**src/rtl/spi_fpga_slave_sync.sv**
```systemverilog
// SPI slave clocked entirely by IN_CLOCK: SCLK/CS/MOSI are synchronized and
// edge-detected; a one-deep holding register feeds the transmit shifter.
module spi_fpga_slave_sync #(
   parameter int   PACK_LENGTH                = 8,
   parameter logic CPOL                       = 1'b0,
   parameter logic CPHA                       = 1'b1,
   parameter int   PACK_BIT_SEQUENCE_TRANSMIT = 1,
   parameter int   PACK_BIT_SEQUENCE_RECEIVE  = 1
) (
   input  logic                   IN_CLOCK,
   input  logic                   IN_RESET_N,
   input  logic [PACK_LENGTH-1:0] IN_TRANSMIT_DATA,
   input  logic                   IN_TRANSMIT_VALID,
   output logic                   OUT_TRANSMIT_READY,
   input  logic                   IN_SCLK,
   input  logic                   IN_CS,
   input  logic                   IN_MOSI,
   output logic                   OUT_MISO,
   output logic [PACK_LENGTH-1:0] OUT_RECEIVE_DATA,
   output logic                   OUT_RECEIVE_VALID,
   output logic                   OUT_BUSY
);

   localparam int   CW     = $clog2(PACK_LENGTH + 1);
   localparam logic TX_MSB = (PACK_BIT_SEQUENCE_TRANSMIT != 0);
   localparam logic RX_MSB = (PACK_BIT_SEQUENCE_RECEIVE != 0);

   typedef enum logic [1:0] {IDLE, LOAD, SHIFT} state_t;
   state_t state, state_nx;

   logic [1:0]             sclk_sync, cs_sync, mosi_sync, settle;
   logic                   sclk_prev, cs_prev, armed;
   logic                   sclk_s, cs_s, mosi_s;
   logic                   lead_edge, trail_edge, sample_edge, shift_edge, cs_fall;
   logic                   do_load, do_sample, do_shift, pack_done, handshake;
   logic [CW-1:0]          cnt;
   logic [PACK_LENGTH-1:0] hold_data, tx_sr, rx_sr, rx_next, load_word, rx_data_q;
   logic                   hold_full, miso_q, rx_valid_q;

   function automatic logic tx_bit(input logic [PACK_LENGTH-1:0] w);
      return TX_MSB ? w[PACK_LENGTH-1] : w[0];
   endfunction

   function automatic logic [PACK_LENGTH-1:0] tx_shift(input logic [PACK_LENGTH-1:0] w);
      return TX_MSB ? (w << 1) : (w >> 1);
   endfunction

   assign sclk_s = sclk_sync[1];
   assign cs_s   = cs_sync[1];
   assign mosi_s = mosi_sync[1];

   // armed blocks a false CS fall while the synchronizer flushes its reset value
   always_ff @(posedge IN_CLOCK or negedge IN_RESET_N) begin
      if (!IN_RESET_N) begin
         sclk_sync <= {2{CPOL}};
         cs_sync   <= 2'b11;
         mosi_sync <= 2'b00;
         sclk_prev <= CPOL;
         cs_prev   <= 1'b1;
         settle    <= 2'b00;
         armed     <= 1'b0;
      end else begin
         sclk_sync <= {sclk_sync[0], IN_SCLK};
         cs_sync   <= {cs_sync[0], IN_CS};
         mosi_sync <= {mosi_sync[0], IN_MOSI};
         sclk_prev <= sclk_s;
         cs_prev   <= cs_s;
         settle    <= {settle[0], 1'b1};
         armed     <= armed | (settle[1] & cs_s);
      end
   end

   assign lead_edge   = CPOL ? (sclk_prev & ~sclk_s) : (~sclk_prev & sclk_s);
   assign trail_edge  = CPOL ? (~sclk_prev & sclk_s) : (sclk_prev & ~sclk_s);
   assign sample_edge = CPHA ? trail_edge : lead_edge;
   assign shift_edge  = CPHA ? lead_edge : trail_edge;
   assign cs_fall     = armed & cs_prev & ~cs_s;

   // CPHA=0: the trailing edge right after the last sample belongs to the old pack
   assign do_load   = (state == LOAD) & ~cs_s;
   assign do_sample = (state == SHIFT) & ~cs_s & sample_edge;
   assign do_shift  = (state == SHIFT) & ~cs_s & shift_edge & (CPHA | (cnt != '0));
   assign pack_done = do_sample & (cnt == CW'(PACK_LENGTH - 1));
   assign handshake = IN_TRANSMIT_VALID & ~hold_full;
   assign load_word = handshake ? IN_TRANSMIT_DATA : (hold_full ? hold_data : '0);
   assign rx_next   = RX_MSB ? {rx_sr[PACK_LENGTH-2:0], mosi_s}
                             : {mosi_s, rx_sr[PACK_LENGTH-1:1]};

   always_ff @(posedge IN_CLOCK or negedge IN_RESET_N) begin
      if (!IN_RESET_N) state <= IDLE;
      else             state <= state_nx;
   end

   always_comb begin
      state_nx = state;
      case (state)
         IDLE:    if (cs_fall) state_nx = LOAD;
         LOAD:    state_nx = SHIFT;
         SHIFT:   if (pack_done) state_nx = LOAD;
         default: state_nx = IDLE;
      endcase
      if (cs_s) state_nx = IDLE;
   end

   always_ff @(posedge IN_CLOCK or negedge IN_RESET_N) begin
      if (!IN_RESET_N) begin
         hold_full <= 1'b0;
         hold_data <= '0;
      end else if (do_load) begin
         hold_full <= 1'b0;
      end else if (handshake) begin
         hold_full <= 1'b1;
         hold_data <= IN_TRANSMIT_DATA;
      end
   end

   always_ff @(posedge IN_CLOCK or negedge IN_RESET_N) begin
      if (!IN_RESET_N) begin
         tx_sr  <= '0;
         miso_q <= 1'b0;
      end else if (state == IDLE) begin
         miso_q <= 1'b0;
      end else if (do_load) begin
         if (!CPHA) begin
            miso_q <= tx_bit(load_word);
            tx_sr  <= tx_shift(load_word);
         end else begin
            tx_sr  <= load_word;
         end
      end else if (do_shift) begin
         miso_q <= tx_bit(tx_sr);
         tx_sr  <= tx_shift(tx_sr);
      end
   end

   always_ff @(posedge IN_CLOCK or negedge IN_RESET_N) begin
      if (!IN_RESET_N) begin
         cnt        <= '0;
         rx_sr      <= '0;
         rx_data_q  <= '0;
         rx_valid_q <= 1'b0;
      end else begin
         rx_valid_q <= pack_done;
         if (pack_done) rx_data_q <= rx_next;
         if (cs_s || state == IDLE) begin
            cnt <= '0;
         end else if (do_sample) begin
            rx_sr <= rx_next;
            cnt   <= pack_done ? '0 : cnt + CW'(1);
         end
      end
   end

   assign OUT_TRANSMIT_READY = ~hold_full;
   assign OUT_MISO           = (state != IDLE) & miso_q;
   assign OUT_RECEIVE_DATA   = rx_data_q;
   assign OUT_RECEIVE_VALID  = rx_valid_q;
   assign OUT_BUSY           = (state != IDLE);

endmodule

```
**config.mk**
```make
export PLATFORM = asap7
export DESIGN_NAME = spi_fpga_slave_sync
export DESIGN_NICKNAME = d
export VERILOG_FILES = /design/src/rtl/spi_fpga_slave_sync.sv
export SDC_FILE = /design/constraint.sdc
export NUM_CORES = 1
export LEC_CHECK = 0
export BUFFER_PORTS_ARGS = -buffer_cell BUFx2_ASAP7_75t_R
export CORE_AREA = 1 1 7.3 12.2
export CORNER = WC
export CTS_CLUSTER_DIAMETER = 25
export DETAILED_ROUTE_END_ITERATION = 8
export DIE_AREA = 0 0 8.3 13.2
export GPL_ROUTABILITY_DRIVEN = 0
export GPL_TIMING_DRIVEN = 0
export MAX_ROUTING_LAYER = M5
export PLACE_DENSITY = 0.73
export SLEW_MARGIN = 20
export SYNTH_ARGS = -nofsm -noshare
export SYNTH_HDL_FRONTEND = slang
export SYNTH_SLANG_ARGS = --single-unit
export TNS_END_PERCENT = 30
```
**constraint.sdc**
```tcl
# times in ps, capacitances in fF
create_clock -name IN_CLOCK -period 430 [get_ports IN_CLOCK]
set_input_delay 64.5 -clock IN_CLOCK [delete_from_list [all_inputs] [get_ports IN_CLOCK]]
set_output_delay 64.5 -clock IN_CLOCK [all_outputs]
set_load 0.5 [all_outputs]
```
== Word level (Yosys, flattened, before mapping) ==
Cells that the tools add are included.
Storage, ports and cells
  bits in registers: 51
  bits in latches: 0
  RAM bits: 0
  ROM bits: 0
  input port bits: 14
  output and inout bits: 12
  logic and storage cells: 71
  memories kept: 0
Operators by class
  add/subtract/negate cells: 1
  $mul: 0
  divide/modulo/power cells: 0
  magnitude comparators: 0
  equal/unequal tests: 6
  shift operators: 0
  multiplexer cells: 16
  bitwise operators: 20
  reduce and logical (&&, ||, !) cells: 12
Operator list (number)
  2-to-1 mux 8 bit: 4
  AND 1 bit: 12
  2-to-1 mux 4 bit: 3
  AND reduction 2 bit: 5
  nonzero test 2 bit: 5
  NOT 1 bit: 7
  2-to-1 mux 2 bit: 3
  inequality test 3 bit, second input constant: 2
  one-hot mux 2 bit (3 select lines): 1
  2-to-1 mux 1 bit: 5
  adder 4 x 1 -> 4 bit, second input constant: 1
  equality test 4 x 3 -> 1 bit, second input constant: 1
  equality test 2 x 1 -> 1 bit, second input constant: 1
  equality test 2 bit, second input constant: 1
  logical NOT 2 bit: 1
  inequality test 2 x 1 -> 1 bit, second input constant: 1
  logical OR 1 bit: 1
  bitwise OR 1 bit: 1

== Logic depth before layout (Yosys ltp) ==
Gate-level depths: netlist of run 1.
  depth in word-level cells: 7
  depth in mapped cells: 7
  gate-level depth less buffers: 4

== Worst setup path after synthesis of run 1 ==
No wires, ideal clock.
  path type: register to register
  start: register state[0]
  end: register rx_data_q[0], in the netlist OUT_RECEIVE_DATA[0]
  library setup time: 37.1 ps
  data arrival time: 381.4 ps
  required time: 392.9 ps
  setup slack: 11.5 ps
  cell stages (with the launch flop): 7
  path buffers: 2
  clock period less this slack: 418.5 ps
  path through: DFFASRHQNx1 -> NAND2x2 -> OR4x1 -> BUFx6f -> OR5x1 -> BUFx6f -> AOI21x1
On the way
  cells in the longest elaborated chain, start to end: 4
RTL lines
  from (decl): RTL line 29  | state_t state, state_nx;
  from (signal assigned): RTL line 91  | else state <= state_nx;
  equality test 2 bit: RTL line 81  | assign do_sample = (state == SHIFT) & ~cs_s & sample_edge;
  AND 1 bit (2 in a row): RTL line 81
  AND 1 bit: RTL line 83  | assign pack_done = do_sample & (cnt == CW'(PACK_LENGTH - 1));
  to (signal assigned): RTL line 144  | if (pack_done) rx_data_q <= rx_next;
  to (decl): RTL line 37  | logic [PACK_LENGTH-1:0] hold_data, tx_sr, rx_sr, rx_next, load_word, rx_data_q;
Every way passes these cells.
A chain may end at the register's enable or synchronous reset.

== Worst setup path in the final report of run 1 ==
  start: register sclk_sync[1]
  end: register rx_data_q[6], in the netlist OUT_RECEIVE_DATA[6]
On the way
  cells in the longest elaborated chain, start to end: 4
RTL lines
  from (decl): RTL line 31  | logic [1:0] sclk_sync, cs_sync, mosi_sync, settle;
  from (signal assigned): RTL line 55  | sclk_sync <= {2{CPOL}};
  from (signal assigned): RTL line 63  | sclk_sync <= {sclk_sync[0], IN_SCLK};
  NOT 1 bit: RTL line 74  | assign trail_edge = CPOL ? (~sclk_prev & sclk_s) : (sclk_prev & ~sclk_s);
  AND 1 bit: RTL line 74
  AND 1 bit: RTL line 81
  AND 1 bit: RTL line 83
Every way passes these cells.

==> results of run 1 <==
-- per-layer routing --
layer  track usage (%)  up-vias
M3               16.11       71
M6                   -        0
M5               2.238        0
M4               2.038       15
M7                   -        -
M2               11.66     1193
M1                   -      825
-- worst max-delay path, delay by kind of cell, from the launching register on --
family | cells | cell delay (ps)
AOI/OAI and AO/OA | 1 | 21
buffers and inverters | 3 | 102
DFF | 1 | 114
and+or+nand+nor | 2 | 148
-- report_power, final --
group          total [uW]  switching [uW]  internal (uW)  leakage (uW)
combinational        58.7            25.8           32.6         0.263
sequential            137            16.7            120         0.120
clock                53.9            34.0           19.9        0.0113
total                 250            76.5            173         0.394
-- registers in the layout (all words and copies together), names as in the netlist --
signal             count
hold_data              8
OUT_RECEIVE_DATA       8
hold_full              1
settle                 2
mosi_sync              2
miso_q                 1
cnt                    4
armed                  1
state                  2
cs_prev                1
OUT_RECEIVE_VALID      1
sclk_prev              1
tx_sr                  8
cs_sync                2
rx_sr                  7
sclk_sync              2
-- final cells by class --
cell class / instances / area [um2]
tap: 82 / 2.391
timing repair buffer: 39 / 3.295
multi-input combinational: 109 / 11.62
sequential: 51 / 19.33
clock inverter: 2 / 0.1458
buffer: 11 / 0.9477
clock buffer: 6 / 0.5832
inverter: 33 / 1.473
tie: 52 / 2.274
fill: 371 / 27.28
-- per-stage QoR --
| step | instances | cell area, um2 |
|---|---|---|
| after CTS | 385 | 42.06 |
| after floorplan | 256 | 35.65 |
| after global placement | 363 | 39.86 |
| after detailed placement | 365 | 40.43 |
| after global routing | 385 | 42.06 |
| final | 385 | 42.06 |
-- repair_timing --
| item | 4_1_cts | 5_1_grt |
|---|---|---|
| gates resized for setup | 0 | 0 |
| setup endpoints to repair | 10 | 0 |
| setup buffers | 4 | 0 |
| hold buffers | 8 | 0 |
| hold endpoints to repair | 12 | 0 |
-- kinds of logic after synthesis --
group	count (synthesis)	share of synthesized area, %
AOI/OAI and AO/OA	47	17.23
xor gates and xnor gates	2	0.9599
other	1	0.1309
DFF	51	57.85
and+or+nand+nor	60	16.58
buffers and inverters	44	7.243
-- layout by cell type, fill, tap and decap left out, types with 2 or more instances in the layout --
master | synthesis | layout
AO21x1 | 3 | 3
INVx3 | 0 | 2
INVx1 | 31 | 31
AND4x1 | 9 | 9
AND3x1 | 17 | 17
OR3x1 | 3 | 3
OA21x2 | 9 | 9
BUFx2 | 9 | 44
BUFx6f | 2 | 2
NAND2x1 | 11 | 11
BUFx4 | 0 | 5
BUFx3 | 0 | 3
OR4x1 | 3 | 3
OAI21x1 | 2 | 2
AOI21x1 | 17 | 17
INVx2 | 2 | 2
DFFASRHQNx1 | 51 | 51
OA22x2 | 2 | 2
AOI211x1 | 6 | 6
TIEHIx1 | 1 | 52
OA211x2 | 7 | 7
AND2x2 | 14 | 14
XNOR2x2 | 2 | 2
-- worst min-delay path by stage --
stage               cells past startpoint      endpoint                start  slack [ps]
finish                                  2  hold_data[5]  IN_TRANSMIT_DATA[5]           9
global route                            2  hold_data[1]  IN_TRANSMIT_DATA[1]           5
CTS                                     2  hold_data[4]  IN_TRANSMIT_DATA[4]           8
detailed placement                      1    cs_sync[1]           cs_sync[0]          68
global placement                        1  mosi_sync[1]         mosi_sync[0]          67
floorplan                               0       cs_prev           IN_RESET_N          22
==> run metrics, run 1 <==
M3 wire length=327 um; Max Freq=around 2400 MHz; most area-hungry cell type in the Yosys netlist=DFFASRHQNx1; Yosys top cell area share=approximately 58%; Slew HR=64.04%; top sig layer=M5; Async SR Flop Fraction=100.0%; Final Hold Fails=0; io pins=26; Seq/Total Area, Yosys=about 58%; total gr overflow=0; RR Endpoint=OUT_RECEIVE_DATA[6]; vias in the first global route=around 2200; Crit path largest cell delay=between 100 and 150 ps; clk sinks=between 50 and 60; drt wl/cell=approximately 1.4 um; status=finished, final reports clean; Worst Skew=~6.4 ps; Antenna Nets Post-Route=0; most frequent cell after synthesis=DFFASRHQNx1; Syn-to-layout area delta=25.87%; Synth cell types=24; Critical Path Start=sclk_sync[1]; Worst-Margin Slew=between 100 and 150 ps; WHS=around 9.2 ps; Final Critical Period=418.3 ps; TritonCTS buffer count=5; Port Buf Inserts=25; Die Wd=~8.3 um; Post-Route Setup TNS=0 ps; CTS max path bufs=2; Setup Viol. Count Final=0; worst path cell trace=INVx2 > OR4x1 > BUFx6f > OR5x1 > BUFx6f > AOI21x1; Cells after Synth=205; core area=69.34 um2; CP most frequent cell=BUFx6f; share of cells above drive strength 1=31.35%; CP Max Fanout=10; Die Ht=~13 um; DIE AREA=about 110 um2; Post-DP HPWL=slightly above 400 um; Residual DRC=0; worst flop-to-flop path startpoint=sclk_sync[1]; Yosys reg bits=51; DRT Pass-1 Iters=4; pwr/cell area=roughly 5900 nW/um2; Startpoint Class=register; Yosys Warn Count=1; maxcap violations=0; worst setup path end=OUT_RECEIVE_DATA[6]; Synth Flop Type=DFFASRHQNx1; final core utilization=60.66%; largest cells by area after synthesis=DFFASRHQNx1 58%, AOI21x1 5.9%, AND3x1 4.5%; row count=between 40 and 50; Hold Crit Class=in2reg; Starting Density=roughly 48%; wl on M2=between 150 and 200 um; DR iter-0 viols=49; CP required=just under 500 ps; DR vias/cell=5.465; Slew Limit Fails=0; reg2reg path depth=6; routed vias=around 2100; leakage=0.3942 uW; reg2reg setup slack=approximately 12 ps; # diodes=0; critical path class=reg2reg; WL final=approximately 540 um; Routed M4 length=around 29 um; final worst setup slack=11.68 ps; CTS H-tree depth=2; Clk Latency, worst-skew pair=~85 ps; fin nets=316; Post-Syn Area=about 33 um2; CTS tree=done; All-Layer GR Usage=about 8.7%; average size of a mapped cell=approximately 0.16 um2; Worst IR Drop VDD=1.708 mV; period utilisation layout=a little over nine tenths; Place WS=-18.78 ps; CP max-delay cell=DFFASRHQNx1; total chip power=about 250 uW; first-pass GRT wire length=approximately 930 um; Post-synth top cells=51 x DFFASRHQNx1, 31 x INVx1, 17 x AND3x1, 17 x AOI21x1, 14 x AND2x2; Reg clk slew, reported paths=42 ps; crit path capture type=register; maximum number of pins on one net before global-route repair=25; clk root buf=BUFx4; crit path DAT=roughly 470 ps; RSZ-0062 raised after global routing=no
(Power assumes the default switching activity.)
==> run 2: changes to the inputs <==
==> constraint.sdc (replaced) <==
# times in ps, capacitances in fF
create_clock -name IN_CLOCK -period 330 [get_ports IN_CLOCK]
set_input_delay 49.5 -clock IN_CLOCK [delete_from_list [all_inputs] [get_ports IN_CLOCK]]
set_output_delay 49.5 -clock IN_CLOCK [all_outputs]
set_load 0.5 [all_outputs]
==> run 2 against run 1 <==
The run now ends with setup timing unresolved. Routed wire length is 5.6% higher. Power grew 38%. Sequential share of layout area down 2.8 points. Final area rose by 6.5%. Setup slack got worse by 72 ps. Combinational power rose by 44%. Sequential power increased by 30%. Count of clock-buffer cells in the layout rose by 2. Critical endpoint unchanged.
==> run metrics, run 2 (same netlist as run 1, synthesis figures left out) <==
status=finished with violations; failing checks=setup timing; CP required=between 300 and 400 ps; TritonCTS buffer count=5; Die Wd=between 8 and 9 um; CTS tree=done; CTS H-tree depth=2; DR iter-0 viols=between 40 and 50; clk root buf=BUFx4; crit path capture type=register; commonest non-fill, non-tap cell in the layout=TIEHIx1; critical path class=reg2reg; total gr overflow=0; row count=between 40 and 50; Worst IR Drop VDD=2.248 mV; period utilisation layout=118.4%; io pins=26; hold worst-path end=hold_full; final worst setup slack=-60.56 ps; register area=about 19 um2; WL final=between 500 and 600 um; Reg clk slew, reported paths=39 ps; Hold Crit Class=in2reg; crit path DAT=~450 ps; Residual DRC=0; Final Hold Fails=0; fillcell total=364; maxcap violations=0; Syn-to-layout area delta=34.03%; worst flop-to-flop path startpoint=state[0]; DR vias/cell=5.431; Port Buf Inserts=25; Clk Latency, worst-skew pair=83 ps; vias in the first global route=between 2000 and 2500; WHS=between 10 and 15 ps; RR Endpoint=OUT_RECEIVE_DATA[6]; All-Layer GR Usage=a little under a tenth; Setup Viol. Count Final=41; Worst Skew=approximately 4.8 ps; Die Ht=approximately 13 um; Max Freq=2560 MHz; Worst-Margin Slew=96.05 ps; Post-DP HPWL=421.5 um; reg2reg path depth=5; Startpoint Class=register; most frequent cells in the layout=52 x TIEHIx1, 51 x DFFASRHQNx1, 44 x BUFx2; fin nets=~340; pwr/cell area=around 7700 nW/um2; core area=approximately 70 um2; clk sinks=between 50 and 60; leakage=0.4597 uW; DRT Pass-1 Iters=4; Critical Path Start=state[0]; area taken by multi-input logic gates=approximately 12 um2; CTS max path bufs=2; hold path depth=2; Slew HR=approximately 70%; Slew Limit Fails=0; DIE AREA=109.6 um2; Antenna Nets Post-Route=0; # diodes=0; RSZ-0062 raised after global routing=yes; routed vias=about 2200; first-pass GRT wire length=approximately 1000 um; maximum number of pins on one net before global-route repair=25; Final Critical Period=approximately 390 ps; final core utilization=64.59%; drt wl/cell=1.408 um; Starting Density=48.19%; CP Max Fanout=5; share of cells above drive strength 1=36.34%; reg2reg setup slack=-61 ps; worst min-delay path startpoint=IN_TRANSMIT_VALID
==> run 2: changes by cell type in the layout (fill, tap and decap cells not counted), sizes merged <==
cell	delta
BUF	+21
INV	-2
==> run 2: metal layers <==
metal	wire, um	GRT usage [%]	share of wire [%]
M7	0	-	0
M6	0	-	0
M5	13	2.276	2.3
M4	42	2.192	7.4
M3	336	16.19	59
M2	177	13.06	31
==> run 2: worst max-delay path by stage <==
stage | end | depth (start not counted)
after floorplan | state[0] | 6
after global placement | state[0] | 6
after detailed placement | state[0] | 6
after CTS | OUT_RECEIVE_DATA[6] | 6
after global routing | OUT_RECEIVE_DATA[4] | 5
final | OUT_RECEIVE_DATA[6] | 5
==> run 2: worst max-delay path: stages, from the launching register on <==
cell and delay, ps:
DFFASRHQNx1 114, NAND2x2 23, OR4x1 68, OR5x1 91
BUFx3 47, AOI21x1 20
==> run 2: area by class of cell <==
type,instances,share of cell area [%]
buffer,10,2.734
clock buffer,8,2.083
inverter,33,3.288
multi-input combinational,109,26.76
sequential,51,43.16
tap,82,5.339
tie,52,5.078
timing repair buffer,59,11.56
==> run 2: power by group <==
group	internal, uW	switching, uW	leakage (uW)
clock network	39.7	42.0	0.0158
logic	48.3	35.8	0.324
registers	157	21.2	0.120
total	245	99.1	0.460
==> run 2: what timing repair did <==
action,CTS,global route
setup buffers,13,0
gates resized for setup,27,8
hold buffers,17,0
hold endpoints to repair,21,0
endpoints found under the setup margin,41,43
gates cloned,2,0
pin swaps,7,5
==> run 2: stage by stage <==
step / setup slack (ps) / setup TNS, ps / instance area (um2) / instances / power, uW
floorplan: -86.06 / -1376 / 35.65 / 256 / 240.3
finish: -60.56 / -1334 / 44.79 / 404 / 344.3
global route: -69.14 / -1755 / 44.79 / 404 / 356.3
CTS: -77.24 / -1594 / 44.72 / 405 / 345.0
detailed placement: -114.6 / -2397 / 40.46 / 365 / 256.4
global placement: -111.1 / -2353 / 39.86 / 363 / 253.0
==> run 3: changes to the inputs <==
--- a/config.mk
+++ b/config.mk
@@ -6,15 +6,17 @@
 export NUM_CORES = 1
 export LEC_CHECK = 0
 export BUFFER_PORTS_ARGS = -buffer_cell BUFx2_ASAP7_75t_R
-export CORE_AREA = 1 1 7.3 12.2
+export CELL_PAD_IN_SITES_DETAIL_PLACEMENT = 1
+export CELL_PAD_IN_SITES_GLOBAL_PLACEMENT = 2
+export CORE_AREA = 1 1 8.3 13.9
 export CORNER = WC
 export CTS_CLUSTER_DIAMETER = 25
 export DETAILED_ROUTE_END_ITERATION = 8
-export DIE_AREA = 0 0 8.3 13.2
+export DIE_AREA = 0 0 9.3 14.9
 export GPL_ROUTABILITY_DRIVEN = 0
 export GPL_TIMING_DRIVEN = 0
 export MAX_ROUTING_LAYER = M5
-export PLACE_DENSITY = 0.73
+export PLACE_DENSITY = 0.76
 export SLEW_MARGIN = 20
 export SYNTH_ARGS = -nofsm -noshare
 export SYNTH_HDL_FRONTEND = slang
==> run 3 against run 2 <==
Critical path type unchanged. Sequential share of layout area decreased by 0.50 points. Clock skew is 0.80 ps higher. Largest cell class unchanged. Die area up 26%. The flow still finishes with violations (setup timing). Critical endpoint is now OUT_RECEIVE_DATA[4]. Power decreased by 3.4%.
==> run metrics, run 3 (same netlist as run 1, synthesis figures left out) <==
Crit path largest cell delay=slightly below 100 ps; Final Hold Fails=0; Non-Filler Instances=around 420; share of cells above drive strength 1=37.96%; period utilisation layout=118.4%; fin nets=around 340; vias in the first global route=2295; worst path cell trace=BUFx3 > OR4x1 > OR5x1 > BUFx6f > AOI21x1; DRT Pass-1 Iters=3; CP required=386 ps; WHS=~11 ps; Die Ht=roughly 15 um; TritonCTS buffer count=5; most frequent cells in the layout=52 x TIEHIx1, 51 x DFFASRHQNx1, 46 x BUFx2; Syn-to-layout area delta=35.60%; Placed Cells=377; io pins=26; CTS tree=done; WL final=roughly 670 um; M3 wire length=between 400 and 500 um; DIE AREA=about 140 um2; crit path DAT=roughly 450 ps; Post-Route Setup TNS=-1734 ps; Post-DP HPWL=around 480 um; Routed M4 length=about 30 um; CTS H-tree depth=2; GR Util M2=10.62%; Slew HR=approximately two thirds; All-Layer GR Usage=8.061%; Clk Latency, worst-skew pair=84 ps; failing checks=setup timing; clk sinks=51; DR iter-0 viols=24; Antenna Nets Post-Route=0; CP Max Fanout=5; Hold Crit Class=in2reg; total chip power=approximately 330 uW; Slew Limit Fails=0; pwr/cell area=7340 nW/um2; commonest non-fill, non-tap cell in the layout=TIEHIx1; Setup Viol. Count Final=42; status=finished with violations; Reg clk slew, reported paths=between 40 and 50 ps; Max Freq=between 2000 and 3000 MHz; row count=between 40 and 50; total gr overflow=0; first-pass GRT wire length=between 1000 and 1500 um; CTS max path bufs=2; Port Buf Inserts=25; maximum number of pins on one net before global-route repair=24; core area=between 90 and 100 um2; Worst-Margin Slew=109.5 ps; Worst IR Drop VDD=2.404 mV; CP max-delay cell=OR5x1; M4 Track Usage GR=roughly 1.7%; leakage=~0.46 uW; final worst setup slack=-60.80 ps; Residual DRC=0; clk root buf=BUFx4; Starting Density=36.39%; routed vias=between 2000 and 2500; crit path capture type=register; grt M3 use=about 15%; maxcap violations=0; drt wl/cell=roughly 1.6 um; DR vias/cell=between 5 and 6; RSZ-0062 raised after global routing=yes; critical path class=reg2reg; wl on M2=219 um; Startpoint Class=register; Die Wd=between 9 and 10 um; # diodes=0; GR peak layer=M3; Final Critical Period=between 300 and 400 ps; Worst Skew=5.591 ps
## run 3: cell count changes in the layout (fill, tap and decap cells not counted), moves of 2 or more
cell    delta
BUFx3      -3
INVx1      -3
BUFx2      +2
BUFx6f     +2
BUFx8      -2
INVx2      +2
INVx3      +2
## run 3: worst paths after layout
path,from,end,slack (ps),cells past startpoint
worst min register to register,mosi_sync[0],mosi_sync[1],63,1
max in group asynchronous,IN_RESET_N,cs_prev,256,4
worst max register to register,state[1],OUT_RECEIVE_DATA[4],-61,5
worst max-delay path,state[1],OUT_RECEIVE_DATA[4],-61,5
min in group asynchronous,IN_RESET_N,OUT_RECEIVE_DATA[6],26,4
worst min-delay path,IN_CS,cs_sync[0],11,3
## run 3: report_power, final
| group | internal [uW] | total [uW] | switching [uW] |
|---|---|---|---|
| registers | 157 | 179 | 22.2 |
| clock network | 23.8 | 68.4 | 44.6 |
| logic | 48.9 | 85.2 | 36.0 |
| total | 229 | 333 | 103 |
## run 3: stage by stage
| step | utilization [%] | setup WS, ps | instance area (um2) |
|---|---|---|---|
| floorplan | - | -86.06 | 35.65 |
| detailed placement | 44.38 | -118.4 | 40.75 |
| global placement | 43.79 | -115.1 | 40.21 |
| finish | 49.35 | -60.80 | 45.31 |
| CTS | 48.32 | -84.41 | 44.37 |
| global route | 49.35 | -73.99 | 45.31 |
## run 3: repair_timing
| action | 4_1_cts | 5_1_grt |
|---|---|---|
| endpoints found under the setup margin | 42 | 43 |
| pin swaps | 7 | 9 |
| setup buffers | 11 | 6 |
| hold buffers | 16 | 1 |
| endpoints found under the hold margin | 21 | 2 |
| cloned | 2 | 0 |
| gates resized for setup | 24 | 19 |
## run 3: final cells by class
class	count	area, um2
repair buffers	62	5.468
flip-flops and latches	51	19.33
inverters	33	1.531
clock inverters	2	0.1604
well taps	94	2.741
fillers	611	46.51
clock buffers	5	0.5103
tie cells	52	2.274
multi-input cells	110	12.17
plain buffers	9	1.123
## run 3: per-layer routing
| metal | part of all wire (%) | vias up |
|---|---|---|
| M6 | 0 | 0 |
| M3 | 60 | 55 |
| M7 | 0 | - |
| M5 | 2.2 | 0 |
| M1 | - | 872 |
| M2 | 33 | 1271 |
| M4 | 4.5 | 11 |
## run 3: worst max-delay path: cells and delay by family (launching register included)
| family | cells | cell delay [ps] |
|---|---|---|
| simple gates | 2 | 168 |
| buf+inv | 2 | 80 |
| compound gates | 1 | 19 |
| flops | 1 | 93 |
